===== src/rtl/vga_pkg.sv =====
// vga_pkg
// Shared constants for the VGA signal generator: the default 640x480 @ 60 Hz
// timing, the totals and sync window derived from it, and the bit layout of
// the CONFIG_COLOURS word.
package vga_pkg;

    // Horizontal timing, in pixels
    localparam int H_VIS   = 640;
    localparam int H_FP    = 16;
    localparam int H_SYNC  = 96;
    localparam int H_BP    = 48;

    // Vertical timing, in lines
    localparam int V_VIS   = 480;
    localparam int V_FP    = 10;
    localparam int V_SYNC  = 2;
    localparam int V_BP    = 33;

    // Board clocks per pixel
    localparam int CLK_DIV = 4;

    localparam int H_TOTAL = H_VIS + H_FP + H_SYNC + H_BP;
    localparam int V_TOTAL = V_VIS + V_FP + V_SYNC + V_BP;

    localparam int H_SYNC_START = H_VIS + H_FP;
    localparam int H_SYNC_END   = H_SYNC_START + H_SYNC - 1;
    localparam int V_SYNC_START = V_VIS + V_FP;
    localparam int V_SYNC_END   = V_SYNC_START + V_SYNC - 1;

    // Counter and bus widths
    localparam int CNT_W    = 10;
    localparam int ADDR_W   = 15;
    localparam int COLOUR_W = 12;
    localparam int CONFIG_W = 2 * COLOUR_W;

    // CONFIG_COLOURS fields: foreground for pixel bit 1, background for bit 0
    localparam int FG_LSB = 12;
    localparam int BG_LSB = 0;

endpackage


===== src/rtl/vga_sig_gen_if.sv =====
// vga_sig_gen_if
// Signals between the VGA generator, the frame-buffer read port and the
// board pins.
//   CONFIG_COLOURS : {foreground[11:0], background[11:0]}
//   VGA_ADDR       : frame-buffer read address {row[6:0], col[7:0]}
//   VGA_DATA       : frame-buffer read data, one CLK after VGA_ADDR
//   DPR_CLK        : pixel strobe for the RAM read port
//   HS, VS         : active-low syncs
//   COLOUR_OUT     : RGB 4:4:4, zero while blanking
//   FRAME_START    : one-CLK pulse at each frame start
// master = generator side, slave = RAM/pin side.
interface vga_sig_gen_if;
    import vga_pkg::*;

    logic [CONFIG_W-1:0] CONFIG_COLOURS;
    logic [ADDR_W-1:0]   VGA_ADDR;
    logic                VGA_DATA;
    logic                DPR_CLK;
    logic                HS;
    logic                VS;
    logic [COLOUR_W-1:0] COLOUR_OUT;
    logic                FRAME_START;

    modport master (
        input  CONFIG_COLOURS,
        input  VGA_DATA,
        output VGA_ADDR,
        output DPR_CLK,
        output HS,
        output VS,
        output COLOUR_OUT,
        output FRAME_START
    );

    modport slave (
        output CONFIG_COLOURS,
        output VGA_DATA,
        input  VGA_ADDR,
        input  DPR_CLK,
        input  HS,
        input  VS,
        input  COLOUR_OUT,
        input  FRAME_START
    );

endinterface


===== src/rtl/generic_counter.sv =====
// generic_counter
// Wrapping up-counter 0..MAX that advances while ENABLE is high.
//   CLK      : clock
//   RESET    : asynchronous active-high reset, clears COUNT
//   ENABLE   : advance on this clock
//   COUNT    : current value
//   TRIG_OUT : terminal count (COUNT == MAX); the counter wraps on the next
//              enabled edge. Held for as long as COUNT sits at MAX, so callers
//              AND it with their own enable to get a single-cycle wrap pulse.
module generic_counter #(
    parameter int WIDTH = 10,
    parameter int MAX   = 799
) (
    input  logic             CLK,
    input  logic             RESET,
    input  logic             ENABLE,
    output logic [WIDTH-1:0] COUNT,
    output logic             TRIG_OUT
);

    localparam logic [WIDTH-1:0] MAX_V = WIDTH'(MAX);

    always_ff @(posedge CLK or posedge RESET) begin
        if (RESET) begin
            COUNT <= '0;
        end else if (ENABLE) begin
            if (COUNT == MAX_V) begin
                COUNT <= '0;
            end else begin
                COUNT <= COUNT + WIDTH'(1);
            end
        end
    end

    assign TRIG_OUT = (COUNT == MAX_V);

endmodule


===== src/rtl/vga_sig_gen.sv =====
// vga_sig_gen
// VGA timing and pixel generator. Divides CLK down to a pixel strobe, runs the
// horizontal/vertical raster counters, reads a 160x120 1-bpp frame buffer at
// quarter resolution and drives registered syncs and colour.
//   CLK   : 100 MHz system clock
//   RESET : asynchronous active-high reset
//   bus   : vga_sig_gen_if master (frame-buffer port, config, VGA pins)
// HS, VS and COLOUR_OUT all register on the same pixel strobe from the same
// counter values, so they share one pixel (CLK_DIV clocks) of latency and stay
// aligned to each other.
module vga_sig_gen #(
    parameter int H_VIS   = vga_pkg::H_VIS,
    parameter int H_FP    = vga_pkg::H_FP,
    parameter int H_SYNC  = vga_pkg::H_SYNC,
    parameter int H_BP    = vga_pkg::H_BP,
    parameter int V_VIS   = vga_pkg::V_VIS,
    parameter int V_FP    = vga_pkg::V_FP,
    parameter int V_SYNC  = vga_pkg::V_SYNC,
    parameter int V_BP    = vga_pkg::V_BP,
    parameter int CLK_DIV = vga_pkg::CLK_DIV
) (
    input  logic          CLK,
    input  logic          RESET,
    vga_sig_gen_if.master bus
);

    import vga_pkg::*;

    localparam int DIV_W  = (CLK_DIV > 1) ? $clog2(CLK_DIV) : 1;
    localparam int H_LAST = H_VIS + H_FP + H_SYNC + H_BP - 1;
    localparam int V_LAST = V_VIS + V_FP + V_SYNC + V_BP - 1;

    localparam logic [DIV_W-1:0] DIV_LAST = DIV_W'(CLK_DIV - 1);
    localparam logic [CNT_W-1:0] H_ACT    = CNT_W'(H_VIS);
    localparam logic [CNT_W-1:0] HS_FIRST = CNT_W'(H_VIS + H_FP);
    localparam logic [CNT_W-1:0] HS_LAST  = CNT_W'(H_VIS + H_FP + H_SYNC - 1);
    localparam logic [CNT_W-1:0] V_ACT    = CNT_W'(V_VIS);
    localparam logic [CNT_W-1:0] VS_FIRST = CNT_W'(V_VIS + V_FP);
    localparam logic [CNT_W-1:0] VS_LAST  = CNT_W'(V_VIS + V_FP + V_SYNC - 1);

    logic [DIV_W-1:0]    div_cnt;
    logic                pix_en;
    logic [CNT_W-1:0]    h_cnt;
    logic                h_tc;
    logic                line_end;
    logic [CNT_W-1:0]    v_cnt;
    logic                v_tc;
    logic                frame_wrap;

    logic                active;
    logic                hs_low;
    logic                vs_low;
    logic [COLOUR_W-1:0] fg_colour;
    logic [COLOUR_W-1:0] bg_colour;
    logic [COLOUR_W-1:0] pix_colour;

    generic_counter #(
        .WIDTH (DIV_W),
        .MAX   (CLK_DIV - 1)
    ) u_div (
        .CLK      (CLK),
        .RESET    (RESET),
        .ENABLE   (1'b1),
        .COUNT    (div_cnt),
        .TRIG_OUT (pix_en)
    );

    generic_counter #(
        .WIDTH (CNT_W),
        .MAX   (H_LAST)
    ) u_h_cnt (
        .CLK      (CLK),
        .RESET    (RESET),
        .ENABLE   (pix_en),
        .COUNT    (h_cnt),
        .TRIG_OUT (h_tc)
    );

    // h_tc is held for a whole pixel; qualify it so the line advances once.
    assign line_end = h_tc & pix_en;

    generic_counter #(
        .WIDTH (CNT_W),
        .MAX   (V_LAST)
    ) u_v_cnt (
        .CLK      (CLK),
        .RESET    (RESET),
        .ENABLE   (line_end),
        .COUNT    (v_cnt),
        .TRIG_OUT (v_tc)
    );

    assign frame_wrap = line_end & v_tc;

    // Strobe taken straight from the divider count for the RAM read port.
    assign bus.DPR_CLK = (div_cnt == DIV_LAST);

    // Each frame-buffer pixel covers a 4x4 block of screen pixels.
    assign bus.VGA_ADDR = {v_cnt[8:2], h_cnt[9:2]};

    assign active = (h_cnt < H_ACT) && (v_cnt < V_ACT);
    assign hs_low = (h_cnt >= HS_FIRST) && (h_cnt <= HS_LAST);
    assign vs_low = (v_cnt >= VS_FIRST) && (v_cnt <= VS_LAST);

    assign fg_colour  = bus.CONFIG_COLOURS[FG_LSB +: COLOUR_W];
    assign bg_colour  = bus.CONFIG_COLOURS[BG_LSB +: COLOUR_W];
    assign pix_colour = bus.VGA_DATA ? fg_colour : bg_colour;

    always_ff @(posedge CLK or posedge RESET) begin
        if (RESET) begin
            bus.HS          <= 1'b1;
            bus.VS          <= 1'b1;
            bus.COLOUR_OUT  <= '0;
            bus.FRAME_START <= 1'b0;
        end else begin
            // High for the first CLK in which the counters sit at (0,0).
            bus.FRAME_START <= frame_wrap;
            if (pix_en) begin
                bus.HS         <= ~hs_low;
                bus.VS         <= ~vs_low;
                bus.COLOUR_OUT <= active ? pix_colour : '0;
            end
        end
    end

endmodule


===== src/flat_wrapper.sv =====
// flat-port wrapper written by rule: the top's interface ports become plain ports
module vga_sig_gen_flat import vga_pkg::*;
#(
    parameter int H_VIS   = vga_pkg::H_VIS,
    parameter int H_FP    = vga_pkg::H_FP,
    parameter int H_SYNC  = vga_pkg::H_SYNC,
    parameter int H_BP    = vga_pkg::H_BP,
    parameter int V_VIS   = vga_pkg::V_VIS,
    parameter int V_FP    = vga_pkg::V_FP,
    parameter int V_SYNC  = vga_pkg::V_SYNC,
    parameter int V_BP    = vga_pkg::V_BP,
    parameter int CLK_DIV = vga_pkg::CLK_DIV
)
  (CLK, RESET, bus_CONFIG_COLOURS, bus_VGA_DATA, bus_VGA_ADDR, bus_DPR_CLK, bus_HS, bus_VS, bus_COLOUR_OUT, bus_FRAME_START);
  vga_sig_gen_if bus_i ();
  input  logic CLK;
  input  logic RESET;
  input wire logic [$bits(bus_i.CONFIG_COLOURS)-1:0] bus_CONFIG_COLOURS;
  input wire logic [$bits(bus_i.VGA_DATA)-1:0] bus_VGA_DATA;
  output wire logic [$bits(bus_i.VGA_ADDR)-1:0] bus_VGA_ADDR;
  output wire logic [$bits(bus_i.DPR_CLK)-1:0] bus_DPR_CLK;
  output wire logic [$bits(bus_i.HS)-1:0] bus_HS;
  output wire logic [$bits(bus_i.VS)-1:0] bus_VS;
  output wire logic [$bits(bus_i.COLOUR_OUT)-1:0] bus_COLOUR_OUT;
  output wire logic [$bits(bus_i.FRAME_START)-1:0] bus_FRAME_START;
  assign bus_i.CONFIG_COLOURS = bus_CONFIG_COLOURS;
  assign bus_i.VGA_DATA = bus_VGA_DATA;
  assign bus_VGA_ADDR = bus_i.VGA_ADDR;
  assign bus_DPR_CLK = bus_i.DPR_CLK;
  assign bus_HS = bus_i.HS;
  assign bus_VS = bus_i.VS;
  assign bus_COLOUR_OUT = bus_i.COLOUR_OUT;
  assign bus_FRAME_START = bus_i.FRAME_START;
  vga_sig_gen #(.H_VIS(H_VIS), .H_FP(H_FP), .H_SYNC(H_SYNC), .H_BP(H_BP), .V_VIS(V_VIS), .V_FP(V_FP), .V_SYNC(V_SYNC), .V_BP(V_BP), .CLK_DIV(CLK_DIV)) u_core (.CLK(CLK), .RESET(RESET), .bus(bus_i));
endmodule

===== config.mk =====
export PLATFORM = asap7
export DESIGN_NAME = vga_sig_gen_flat
export DESIGN_NICKNAME = d
export VERILOG_FILES = /design/src/rtl/vga_pkg.sv /design/src/rtl/vga_sig_gen_if.sv /design/src/rtl/generic_counter.sv /design/src/rtl/vga_sig_gen.sv /design/src/flat_wrapper.sv
export SDC_FILE = /design/constraint.sdc
export NUM_CORES = 1
export LEC_CHECK = 0
export BUFFER_PORTS_ARGS = -buffer_cell BUFx2_ASAP7_75t_R
export CORE_MARGIN = 1
export CORE_UTILIZATION = 54
export CORNER = WC
export DETAILED_ROUTE_END_ITERATION = 12
export GPL_ROUTABILITY_DRIVEN = 0
export PLACE_DENSITY = 0.81
export SYNTH_ARGS = -nofsm -noshare
export SYNTH_HDL_FRONTEND = slang
export SYNTH_HIERARCHICAL = 1
export SYNTH_MINIMUM_KEEP_SIZE = 0
export SYNTH_SLANG_ARGS = --single-unit

===== constraint.sdc =====
# times in ps, capacitances in fF
create_clock -name CLK -period 587 [get_ports CLK]
set_input_delay 29.35 -clock CLK [delete_from_list [all_inputs] [get_ports CLK]]
set_output_delay 29.35 -clock CLK [all_outputs]
set_load 10 [all_outputs]

; ---- Word-level counts from Yosys, hierarchy flattened
; Index checks and enable logic that the tools add are counted.
; W data, S select, Z words.
[op_classes]
n_lt_le_gt_ge = 6
n_mux = 5
n_addsub = 3
eq_ne = 3
bitwise_logic = 4
reduce_logical = 3
[op_table]
columns = op, n
row1 = $mux W12, 2
row2 = $add A10 B1 Y10 const B, 2
row3 = $eq A10 B10 Y1 const B, 2
row4 = $mux W10, 2
row5 = $ge A10 B10 Y1 const B, 1
row6 = $ge A10 B9 Y1 const B, 1
row7 = $le A10 B10 Y1 const B, 1
row8 = $le A10 B9 Y1 const B, 1
row9 = $lt A10 B10 Y1 const B, 1
row10 = $lt A10 B9 Y1 const B, 1
row11 = $logic_and A1 B1 Y1, 3
row12 = $add A2 B1 Y2 const B, 1
row13 = $and A1 B1 Y1, 2
row14 = $eq A2 B2 Y1 const B, 1
row15 = $mux W2, 1
row16 = $not A1 Y1, 2
[word_totals]
regBits = 37
word_cells = 31
inputBits = 27

; ---- Depth between registers and ports, before layout
; Gate-level depths: netlist (run 1).
[logic_depth]
depth_word = 3
depth_mapped = 8

; ---- Modules after synthesis
; Netlist (run 1), hierarchy kept.
[modules_own_cells]
columns = module, area_each_um2, n_inst, cells_each
row1 = vga_sig_gen, 13.603, 1, 108
row2 = generic_counter (u_core.u_v_cnt), 7.640, 1, 52
row3 = generic_counter (u_core.u_h_cnt), 7.494, 1, 51
row4 = generic_counter (u_core.u_div), 1.545, 1, 10

; ---- Worst setup path before layout (run 1)
; No wires, ideal clock.
[synth_path]
path_type = register -> register
start = reg u_core.u_h_cnt.COUNT[5]
end = reg u_core.u_v_cnt.COUNT[5]
arrival_ps = 514.2
path_buffers = 0
required_ps = 551.6
stages_incl_launch_ff = 9
slack_ps = 37.4
cell_sequence = DFFASRHQNx1 -> INVx1 -> OR5x1 -> NOR2x1 -> AND2x2 -> INVx1 -> OR2x2 -> OR4x2 -> XNOR2x2
[synth_between]
elab_chain_len = 2
[synth_rtl]
columns = item, line
row1 = start: declaration, generic_counter.sv:17  ; output logic [WIDTH-1:0] COUNT,
row2 = start signal: assignment, generic_counter.sv:30  ; COUNT <= COUNT + WIDTH'(1);
row3 = $eq A10 B10 Y1, generic_counter.sv:35  ; assign TRIG_OUT = (COUNT == MAX_V);
row4 = via u_core.h_tc, vga_sig_gen.sv:44  ; logic h_tc;
row5 = $and A1 B1 Y1, vga_sig_gen.sv:80  ; assign line_end = h_tc & pix_en;
row6 = via u_core.line_end, vga_sig_gen.sv:45  ; logic line_end;
row7 = end signal: assignment, generic_counter.sv:30
row8 = end: declaration, generic_counter.sv:17
; The timed path passes the listed nets, and every way through them passes these cells.
; A chain may end at the register's enable or synchronous reset.

; ---- Final worst setup path (run 1)
[layout_path]
start = reg u_core.u_h_cnt.COUNT[7]
end = reg u_core.u_v_cnt.COUNT[5]
; Same word-level chain as after synthesis.

==> out/results.tsv, run 1 <==
stage	metric	value	unit
routing	num_vias	2161	
sta	fin_crit_sh	88.2	%
critical_path	critPathCaptureType	flop	
power_and_ir_drop	power.total	241	uW
cts	cts_max_level	2	
cells_and_area	nets	333	
die	rows	27	
sta	fin_tns_setup	0	ps
run	drv_cap	0	
cts	cts_buffers	5	
synth	synthTopCellsByCount	46 x INVx1, 37 x DFFASRHQNx1, 20 x AND2x2, 15 x AO21x1	
routing	route.detailed.drc	0	
synth	synthSimpleGateAreaFrac	20.5	%
sta	min_period	518	ps
power_and_ir_drop	ir_worst_vdd	1.69	mV
synth	synthTopCellsByArea	DFFASRHQNx1 46%, INVx1 6.6%, XNOR2x2 6.4%, AND2x2 5.8%, AO32x1 4.6%	
cells_and_area	diodes	0	
sta	tightest_slew	226	ps
cts	root_buffer	BUFx2	
synth	synth_top_cell_by_area	DFFASRHQNx1	
sta	setup_viol	0	
cts	post-cts-setup-buffers	0	
routing	ant_nets	0	
cts	cts.sinks	37	
critical_path	worstPathRequired	638	ps
power_and_ir_drop	powerDensity	6500	mW/mm^2
routing	drtIter0Drc	24	
place	io_buffers	57	
cts	ctsResizeCount	0	
synth	synth-seq-cells	37	
synth	synth_xor_area_share	6.93	%
sta	fin_worst_skew	8.11	ps
cts	hold_buffers	3	
die	initial_core_util	55.7	%
cells_and_area	fin_cells	361	
sta	finalMaxSlewViolations	0	
critical_path	crit_type	flop to flop	
synth	async_flop_share	100	%
synth	syn_area	30.3	um^2
hold_path	min_path_cells	3	
sta	slew_headroom	29.5	%
critical_path	arrival	569	ps
critical_path	critPathMaxFanout	5	
power_and_ir_drop	p_leak	0.372	uW
grt	grt_remaining_overflow	0	
synth	synth_most_common_cell	INVx1	
die	die_w	9.49	um
synth	synth_comb_area_leader	simple AND/OR/NAND/NOR gates	
cells_and_area	drive_gt1_share	39.1	%
grt	grt_max_degree	16	
synth	synth_compound_area_share	13.0	%
die	die_area	90.0	um^2
hold_path	hold_path_class	input port to flop	
critical_path	worst-r2r-cell-count	8	
cells_and_area	syn_to_final_growth	22.6	%
sta	hold_ws	8.76	ps
routing	via_per_inst	5.99	
sta	finalHoldViolCount	0	
sta	fmax	1.93	GHz
place	dp_hpwl	438	um
routing	wire_per_inst	1.53	um
synth	synth_cell_types	35	
routing	dr.pass1.iters	2	
synth	synth_fa_ha_area_share	0	%
die	core_area	54.3	um^2
synth	yosysWarnings	36	
grt	grt_first_pass_wirelength	896	um
synth	netlist.area_leader.share	46.3	%
synth	ys_seq_area_share	46.3	%
cts	insertion_delay	79	ps
synth	syn-instance-count	221	
cts	cts_tree	built	
grt	track_usage	7.87	%
die	io_pins	58	
die	die-height	9.49	um
synth	synth.avg_cell_area	0.137	um^2
critical_path	start_kind	flop	
synth	synth_ff_type	DFFASRHQNx1	
routing	wirelength	552	um
sta	rsz0062_at_grt	no	
cts	cts_buffer_depth	2	
cells_and_area	fin_util	68.4	%
place	dpl.cell_count	349	
cts	path_clk_slew	52	ps
grt	grt_pass1_vias	2121	
status	status	finished clean	
==> final timing paths <==
kind / start / to / slack (ps)
hold reg to reg: u_core/bus.HS / u_core/bus.HS / 86
max in group asynchronous: RESET / u_core/bus.HS / 425
hold / removal: bus_CONFIG_COLOURS[5] / u_core/bus.COLOUR_OUT[5] / 9
setup reg to reg: u_core/u_h_cnt/COUNT[7] / u_core/u_v_cnt/COUNT[5] / 69
min in group asynchronous: RESET / u_core/u_h_cnt/COUNT[5] / 26
setup / recovery: u_core/u_h_cnt/COUNT[7] / u_core/u_v_cnt/COUNT[5] / 69
==> cells in the final DEF (no fill, tap or decap) <==
master and n:
AND2x2 20, AND2x4 1, AND3x1 3, AND3x2 2
AND4x2 1, AND5x1 4, AO21x1 15, AO32x1 12
AOI22x1 1, BUFx10 1, BUFx2 66, BUFx8 2
DFFASRHQNx1 37, INVx1 46, INVx2 1, INVx3 1
INVx4 1, NAND2x1 4, NAND3x1 1, NOR2x1 4
NOR2x2 1, NOR3x1 1, OA211x2 1, OA21x2 1
OA22x2 1, OAI21x1 6, OR2x2 6, OR3x1 5
OR4x1 3, OR4x2 1, OR5x1 5, OR5x2 1
TIEHIx1 39, XNOR2x1 1, XNOR2x2 12
==> stage by stage <==
step,area (um^2),worst slack [ps]
5_1_grt,37.1,58.7
3_3_place_gp,35.9,87.2
6_report,37.1,69.1
3_5_place_dp,35.9,81.2
2_1_floorplan,31.8,37.4
4_1_cts,37.1,70.9
==> cell families (layout without fill, tap and decap cells) <==
logic type      count (synthesis)  in the layout
simple gates                   63             63
other cells                     4             39
xor+xnor                       13             13
compound gates                 37             37
buf+inv                        67            118
flops                          37             37
==> where the power goes <==
| part | internal, uW | switching [uW] |
|---|---|---|
| Sequential | 68.9 | 10.6 |
| Combinational | 39.4 | 82.3 |
| Clock | 21.3 | 18.3 |
==> flip-flops by register name, summed over array words and instances, names as in the netlist <==
register	count
u_core/u_v_cnt/COUNT	10
u_core/u_h_cnt/COUNT	10
u_core/bus.VS	1
u_core/bus.HS	1
u_core/bus.FRAME_START	1
u_core/u_div/COUNT	2
u_core/bus.COLOUR_OUT	12
==> layer usage <==
layer / wire length (um) / global-route usage, % / vias up
M7: 0 / 0 / -
M6: 0 / 0 / 0
M5: 39 / 4.65 / 0
M4: 59 / 2.89 / 46
M3: 271 / 15.5 / 147
M2: 182 / 15.6 / 1132
M1: - / - / 836
==> cell type report <==
class	instances	area, um^2
Fill cell	294	17.2
Timing Repair Buffer	61	4.45
Tap cell	54	1.57
Clock buffer	8	0.919
Inverter	49	2.23
Tie cell	39	1.71
Multi-Input combinational cell	113	12.2
Sequential cell	37	14.0
==> critical path, stage by stage (launching register included) <==
cell	delay, ps
DFFASRHQNx1	117
INVx2	31
OR5x1	88
NOR2x1	24
AND2x2	41
INVx1	22
OR2x2	47
OR4x2	72
XNOR2x2	45
No activity file was read; power rests on OpenSTA's default activity.
==> run 2: changes to the inputs <==
Settings changed: CAP_MARGIN set to 25, CORE_UTILIZATION 54 to 36, PLACE_DENSITY 0.81 to not set.
==> out/results.tsv, run 2 (synthesized netlist as in run 1, its figures left out) <==
stage	metric	value	unit	change
status	status	finished clean		
sta	fin_tns_setup	0	ps	unchanged
place	io_buffers	57		unchanged
die	core_area	81.3	um^2	+50%
routing	via_per_inst	5.79		-3.3%
routing	drtIter0Drc	65		+170%
grt	grt_pass1_vias	1971		-7.1%
cells_and_area	nets	331		-0.60%
cells_and_area	largest_reg_flops	12		unchanged
sta	rsz0062_at_grt	no		
cells_and_area	largest_registers	u_core/bus.COLOUR_OUT x12, u_core/u_h_cnt/COUNT x10, u_core/u_v_cnt/COUNT x10		
critical_path	arrival	568	ps	about the same
hold_path	hold_path_class	input port to asynchronous set/reset pin		
cts	path_clk_slew	49	ps	-2 ps
sta	finalMaxSlewViolations	0		unchanged
sta	fmax	1.93	GHz	+0.11%
power_and_ir_drop	ir_worst_vdd	2.18	mV	+29%
sta	slew_headroom	35.5	%	+6.0 points
grt	track_usage	5.71	%	-2.2 points
cells_and_area	final_cell_mix	65 x BUFx2, 46 x INVx1, 39 x TIEHIx1		
routing	route.detailed.drc	0		unchanged
power_and_ir_drop	power.total	232	uW	-4.0%
cts	post-cts-setup-buffers	0		unchanged
grt	grt_first_pass_wirelength	915	um	+2.1%
cts	hold_buffers	2		-1
die	rows	33		+22%
cts	cts.sinks	37		unchanged
sta	fin_crit_sh	88.1	%	-0.093 points
cts	ctsResizeCount	0		unchanged
power_and_ir_drop	p_leak	0.363	uW	-2.3%
die	die-height	11.2	um	+18%
sta	tightest_slew	206	ps	-19.3 ps
critical_path	start_kind	flop		
grt	grt_max_degree	16		unchanged
die	die_area	125	um^2	+39%
cells_and_area	diodes	0		unchanged
die	die_w	11.2	um	+18%
cells_and_area	drive_gt1_share	38.5	%	-0.60 points
cells_and_area	multi_input_area	12.2	um^2	unchanged
cts	insertion_delay	77	ps	-2 ps
power_and_ir_drop	powerDensity	6250	mW/mm^2	-3.8%
routing	num_vias	2142		-0.88%
cts	root_buffer	BUFx2		
die	initial_core_util	37.2	%	-19 points
die	io_pins	58		unchanged
cells_and_area	final_common_cell	BUFx2		
cts	cts_buffers	5		unchanged
critical_path	crit_type	flop to flop		
cells_and_area	regMostFlops	u_core/bus.COLOUR_OUT		
sta	fin_worst_skew	7.91	ps	-0.205 ps
run	drv_cap	0		unchanged
critical_path	worstPathRequired	637	ps	about the same
cells_and_area	regArea	14.0	um^2	unchanged
routing	wire_per_inst	1.54	um	+0.75%
critical_path	critPathCaptureType	flop		
cells_and_area	fill_cells	456		+55%
routing	wirelength	570	um	+3.3%
grt	grt_remaining_overflow	0		unchanged
sta	setup_viol	0		unchanged
cells_and_area	syn_to_final_growth	22.3	%	
critical_path	critPathMaxFanout	5		unchanged
sta	min_period	517	ps	-0.547 ps
routing	ant_nets	0		unchanged
cts	cts_max_level	2		unchanged
sta	finalHoldViolCount	0		unchanged
cts	cts_buffer_depth	2		unchanged
cts	cts_tree	built		
place	dp_hpwl	443	um	+1.0%
routing	dr.pass1.iters	3		+1
[run 2: changes by cell type in the layout (fill, tap and decap cells not counted)]
| cell | previous run | this run |
|---|---|---|
| BUFx8 | 2 | 1 |
| BUFx10 | 1 | 0 |
| BUFx2 | 66 | 65 |
[run 2: routing by layer]
metal	GRT usage [%]	vias to the layer above	wire, um
M2	12.9	1155	214
M7	0	-	0
M1	-	832	-
M6	0	0	0
M5	1.89	0	21
M3	10.8	125	269
M4	2.47	30	64
[run 2: layout make-up]
cell class / count / area share [%]
clock buffer: 7 / 1.65
inverter: 49 / 6.02
multi-input combinational: 113 / 33.0
sequential: 37 / 37.9
tap: 66 / 5.20
tie: 39 / 4.61
timing repair buffer: 59 / 11.6
[run 2: stage by stage]
stage,cell area (um^2),std cells,hold slack [ps],util (%),setup WS [ps]
after global placement,36.3,361,45.6,44.6,84.3
after CTS,37.0,370,5.85,45.5,70.1
after detailed placement,36.3,361,45.5,44.6,80.3
after global routing,37.0,370,2.76,45.5,51.1
final,37.0,370,6.42,45.5,69.6
after floorplan,31.8,256,10.2,-,37.4
[run 2: where the power goes]
part	switching, uW	internal, uW
clock network	17.4	12.6
registers	10.4	69.0
logic	82.5	39.3
total	110	121
[run 2: worst max-delay path, stage by stage, from the launching register on]
cell	delay, ps
DFFASRHQNx1	117
INVx2	32
OR5x1	88
NOR2x1	25
AND2x2	42
INVx1	22
OR2x2	48
OR4x2	72
XNOR2x2	45
[run 2: path summary, 6_finish.rpt]
check	start	end	slack, ps	depth (start not counted)
setup / recovery	u_core/u_h_cnt/COUNT[7]	u_core/u_v_cnt/COUNT[5]	70	8
hold / removal	RESET	u_core/u_h_cnt/COUNT[1]	6	3
setup reg to reg	u_core/u_h_cnt/COUNT[7]	u_core/u_v_cnt/COUNT[5]	70	8
hold reg to reg	u_core/bus.HS	u_core/bus.HS	84	1
max in group asynchronous	RESET	u_core/bus.HS	458	3
min in group CLK	bus_CONFIG_COLOURS[2]	u_core/bus.COLOUR_OUT[2]	10	3
==> run 3: changes to the inputs <==
--- a/config.mk
+++ b/config.mk
@@ -13,4 +13,5 @@
 export DETAILED_ROUTE_END_ITERATION = 12
 export GPL_ROUTABILITY_DRIVEN = 0
+export RECOVER_POWER = 50
 export SYNTH_ARGS = -nofsm -noshare
 export SYNTH_HDL_FRONTEND = slang
==> constraint.sdc (replaced) <==
# times in ps, capacitances in fF
create_clock -name CLK -period 610 [get_ports CLK]
set_input_delay 30.5 -clock CLK [delete_from_list [all_inputs] [get_ports CLK]]
set_output_delay 30.5 -clock CLK [all_outputs]
set_load 2 [all_outputs]
==> out/results.tsv, run 3 (synthesized netlist as in run 1, its figures left out) <==
stage	metric	value	unit	change
grt	grt_remaining_overflow	0		unchanged
cells_and_area	diodes	0		unchanged
critical_path	rr_endpoint	u_core/u_v_cnt/COUNT[5]		
sta	rsz0062_at_grt	no		
power_and_ir_drop	p_leak	0.367	uW	+1.0%
critical_path	r2r_setup_slack	91	ps	+21 ps
cts	cts_buffer_depth	2		unchanged
cells_and_area	regMostFlops	u_core/bus.COLOUR_OUT		
place	dp_hpwl	444	um	+0.34%
cts	insertion_delay	78	ps	about the same
power_and_ir_drop	power.total	189	uW	-18%
cells_and_area	largest_registers	u_core/bus.COLOUR_OUT x12, u_core/u_h_cnt/COUNT x10, u_core/u_v_cnt/COUNT x10		
critical_path	worstPathRequired	659	ps	+22 ps
die	die-height	11.2	um	unchanged
die	core_area	81.3	um^2	unchanged
routing	drtIter0Drc	53		-18%
grt	grt_first_pass_wirelength	915	um	unchanged
die	io_pins	58		unchanged
run	drv_cap	0		unchanged
place	io_buffers	57		unchanged
grt	track_usage	5.71	%	about the same
die	rows	33		unchanged
critical_path	arrival	568	ps	about the same
cells_and_area	nets	331		unchanged
cells_and_area	largest_reg_flops	12		unchanged
sta	slew_headroom	34.5	%	-1.0 points
sta	fmax	1.93	GHz	-0.39%
cts	cts_buffers	5		unchanged
grt	grt_pass1_vias	1992		+1.1%
sta	fin_worst_skew	9.03	ps	+1.12 ps
cells_and_area	drive_gt1_share	38.7	%	+0.20 points
die	die_w	11.2	um	unchanged
sta	min_period	519	ps	+2.01 ps
cells_and_area	final_cell_mix	65 x BUFx2, 46 x INVx1, 39 x TIEHIx1		
routing	dr.pass1.iters	3		unchanged
critical_path	path_cells	INVx2 -> OR5x1 -> NOR2x1 -> AND2x2 -> INVx1 -> OR2x2 -> OR4x2 -> XNOR2x2		
die	initial_core_util	37.2	%	unchanged
cts	ctsResizeCount	0		unchanged
sta	finalHoldViolCount	0		unchanged
grt	grt_max_degree	16		unchanged
critical_path	worst_path_max_delay_cell	DFFASRHQNx1		
cells_and_area	fill_cells	441		-3.3%
cts	cts_max_level	2		unchanged
hold_path	hold_path_class	input port to asynchronous set/reset pin		
critical_path	critPathMaxFanout	5		unchanged
routing	route.detailed.drc	0		unchanged
critical_path	slowest_delay	116	ps	about the same
routing	via_per_inst	5.71		-1.3%
cts	root_buffer	BUFx2		
power_and_ir_drop	powerDensity	5090	mW/mm^2	-19%
critical_path	crit_type	flop to flop		
routing	ant_nets	0		unchanged
sta	fin_crit_sh	85.1	%	-3.0 points
cells_and_area	final_common_cell	BUFx2		
routing	wire_per_inst	1.51	um	-1.7%
critical_path	critPathCaptureType	flop		
routing	num_vias	2119		-1.1%
routing	wirelength	562	um	-1.4%
cts	cts.sinks	37		unchanged
status	status	finished clean		
cells_and_area	syn_to_final_growth	22.9	%	
sta	tightest_slew	210	ps	+3.21 ps
sta	fin_tns_setup	0	ps	unchanged
critical_path	reg2reg_from	u_core/u_h_cnt/COUNT[7]		
power_and_ir_drop	ir_worst_vdd	1.43	mV	-34%
die	die_area	125	um^2	unchanged
sta	setup_viol	0		unchanged
cts	path_clk_slew	53	ps	+4 ps
cts	cts_tree	built		
cts	hold_buffers	2		unchanged
critical_path	worst-r2r-cell-count	8		unchanged
critical_path	start_kind	flop		
sta	hold_ws	5.37	ps	-1.04 ps
sta	finalMaxSlewViolations	0		unchanged
cts	post-cts-setup-buffers	0		unchanged
-- run 3: cell count changes in the layout (fill, tap and decap cells not counted) --
| cell | delta |
|---|---|
| AND2x2 | +1 |
| AND2x4 | -1 |
| BUFx10 | +2 |
| BUFx8 | -1 |
-- run 3: power breakdown --
part           internal (uW)  leakage, uW  total (uW)  switching, uW
Combinational           37.0        0.273        77.0           39.6
Sequential              66.3       0.0796        76.4           10.0
Clock                   18.5       0.0141        36.1           17.5
-- run 3: area by class of cell --
cell class                      instances  area (um^2)  share of cell area [%]
Tie cell                               39         1.71                    4.58
Timing Repair Buffer                   59         4.30                    11.6
Clock buffer                            8        0.846                    2.27
Multi-Input combinational cell        113         12.2                    32.7
Sequential cell                        37         14.0                    37.7
Inverter                               49         2.23                    6.00
Tap cell                               66         1.92                    5.17
-- run 3: worst max-delay path by stage --
stage / from / endpoint
after CTS: u_core/u_h_cnt/COUNT[7] / u_core/u_v_cnt/COUNT[5]
after global routing: u_core/u_h_cnt/COUNT[7] / u_core/u_v_cnt/COUNT[5]
after global placement: u_core/u_h_cnt/COUNT[7] / u_core/u_v_cnt/COUNT[5]
after detailed placement: u_core/u_h_cnt/COUNT[7] / u_core/u_v_cnt/COUNT[5]
final: u_core/u_h_cnt/COUNT[7] / u_core/u_v_cnt/COUNT[5]
after floorplan: u_core/u_h_cnt/COUNT[5] / u_core/u_v_cnt/COUNT[5]
-- run 3: stage by stage --
stage          instances  area (um^2)  setup WS [ps]  util [%]
4_1_cts              371         37.3           90.6      45.8
2_1_floorplan        256         31.8            113         -
6_report             371         37.2           90.6      45.8
5_1_grt              371         37.2           71.4      45.8
3_3_place_gp         361         36.3            107      44.6
3_5_place_dp         361         36.3            102      44.6
-- run 3: critical path, delay by kind of cell, from the launching register on --
family                 cells  cell delay [ps]
buffers and inverters      2               52
AND/OR/NAND/NOR            5              275
flip-flops                 1              116
XOR/XNOR                   1               45
-- run 3: layer usage --
| metal | share of wire [%] | routed length [um] | vias up | global-route usage, % |
|---|---|---|---|---|
| M4 | 11 | 64 | 29 | 2.50 |
| M7 | 0 | 0 | - | 0 |
| M6 | 0 | 0 | 0 | 0 |
| M5 | 3.7 | 21 | 0 | 1.92 |
| M3 | 46 | 257 | 116 | 10.6 |
| M1 | - | - | 833 | - |
| M2 | 39 | 219 | 1141 | 13.1 |
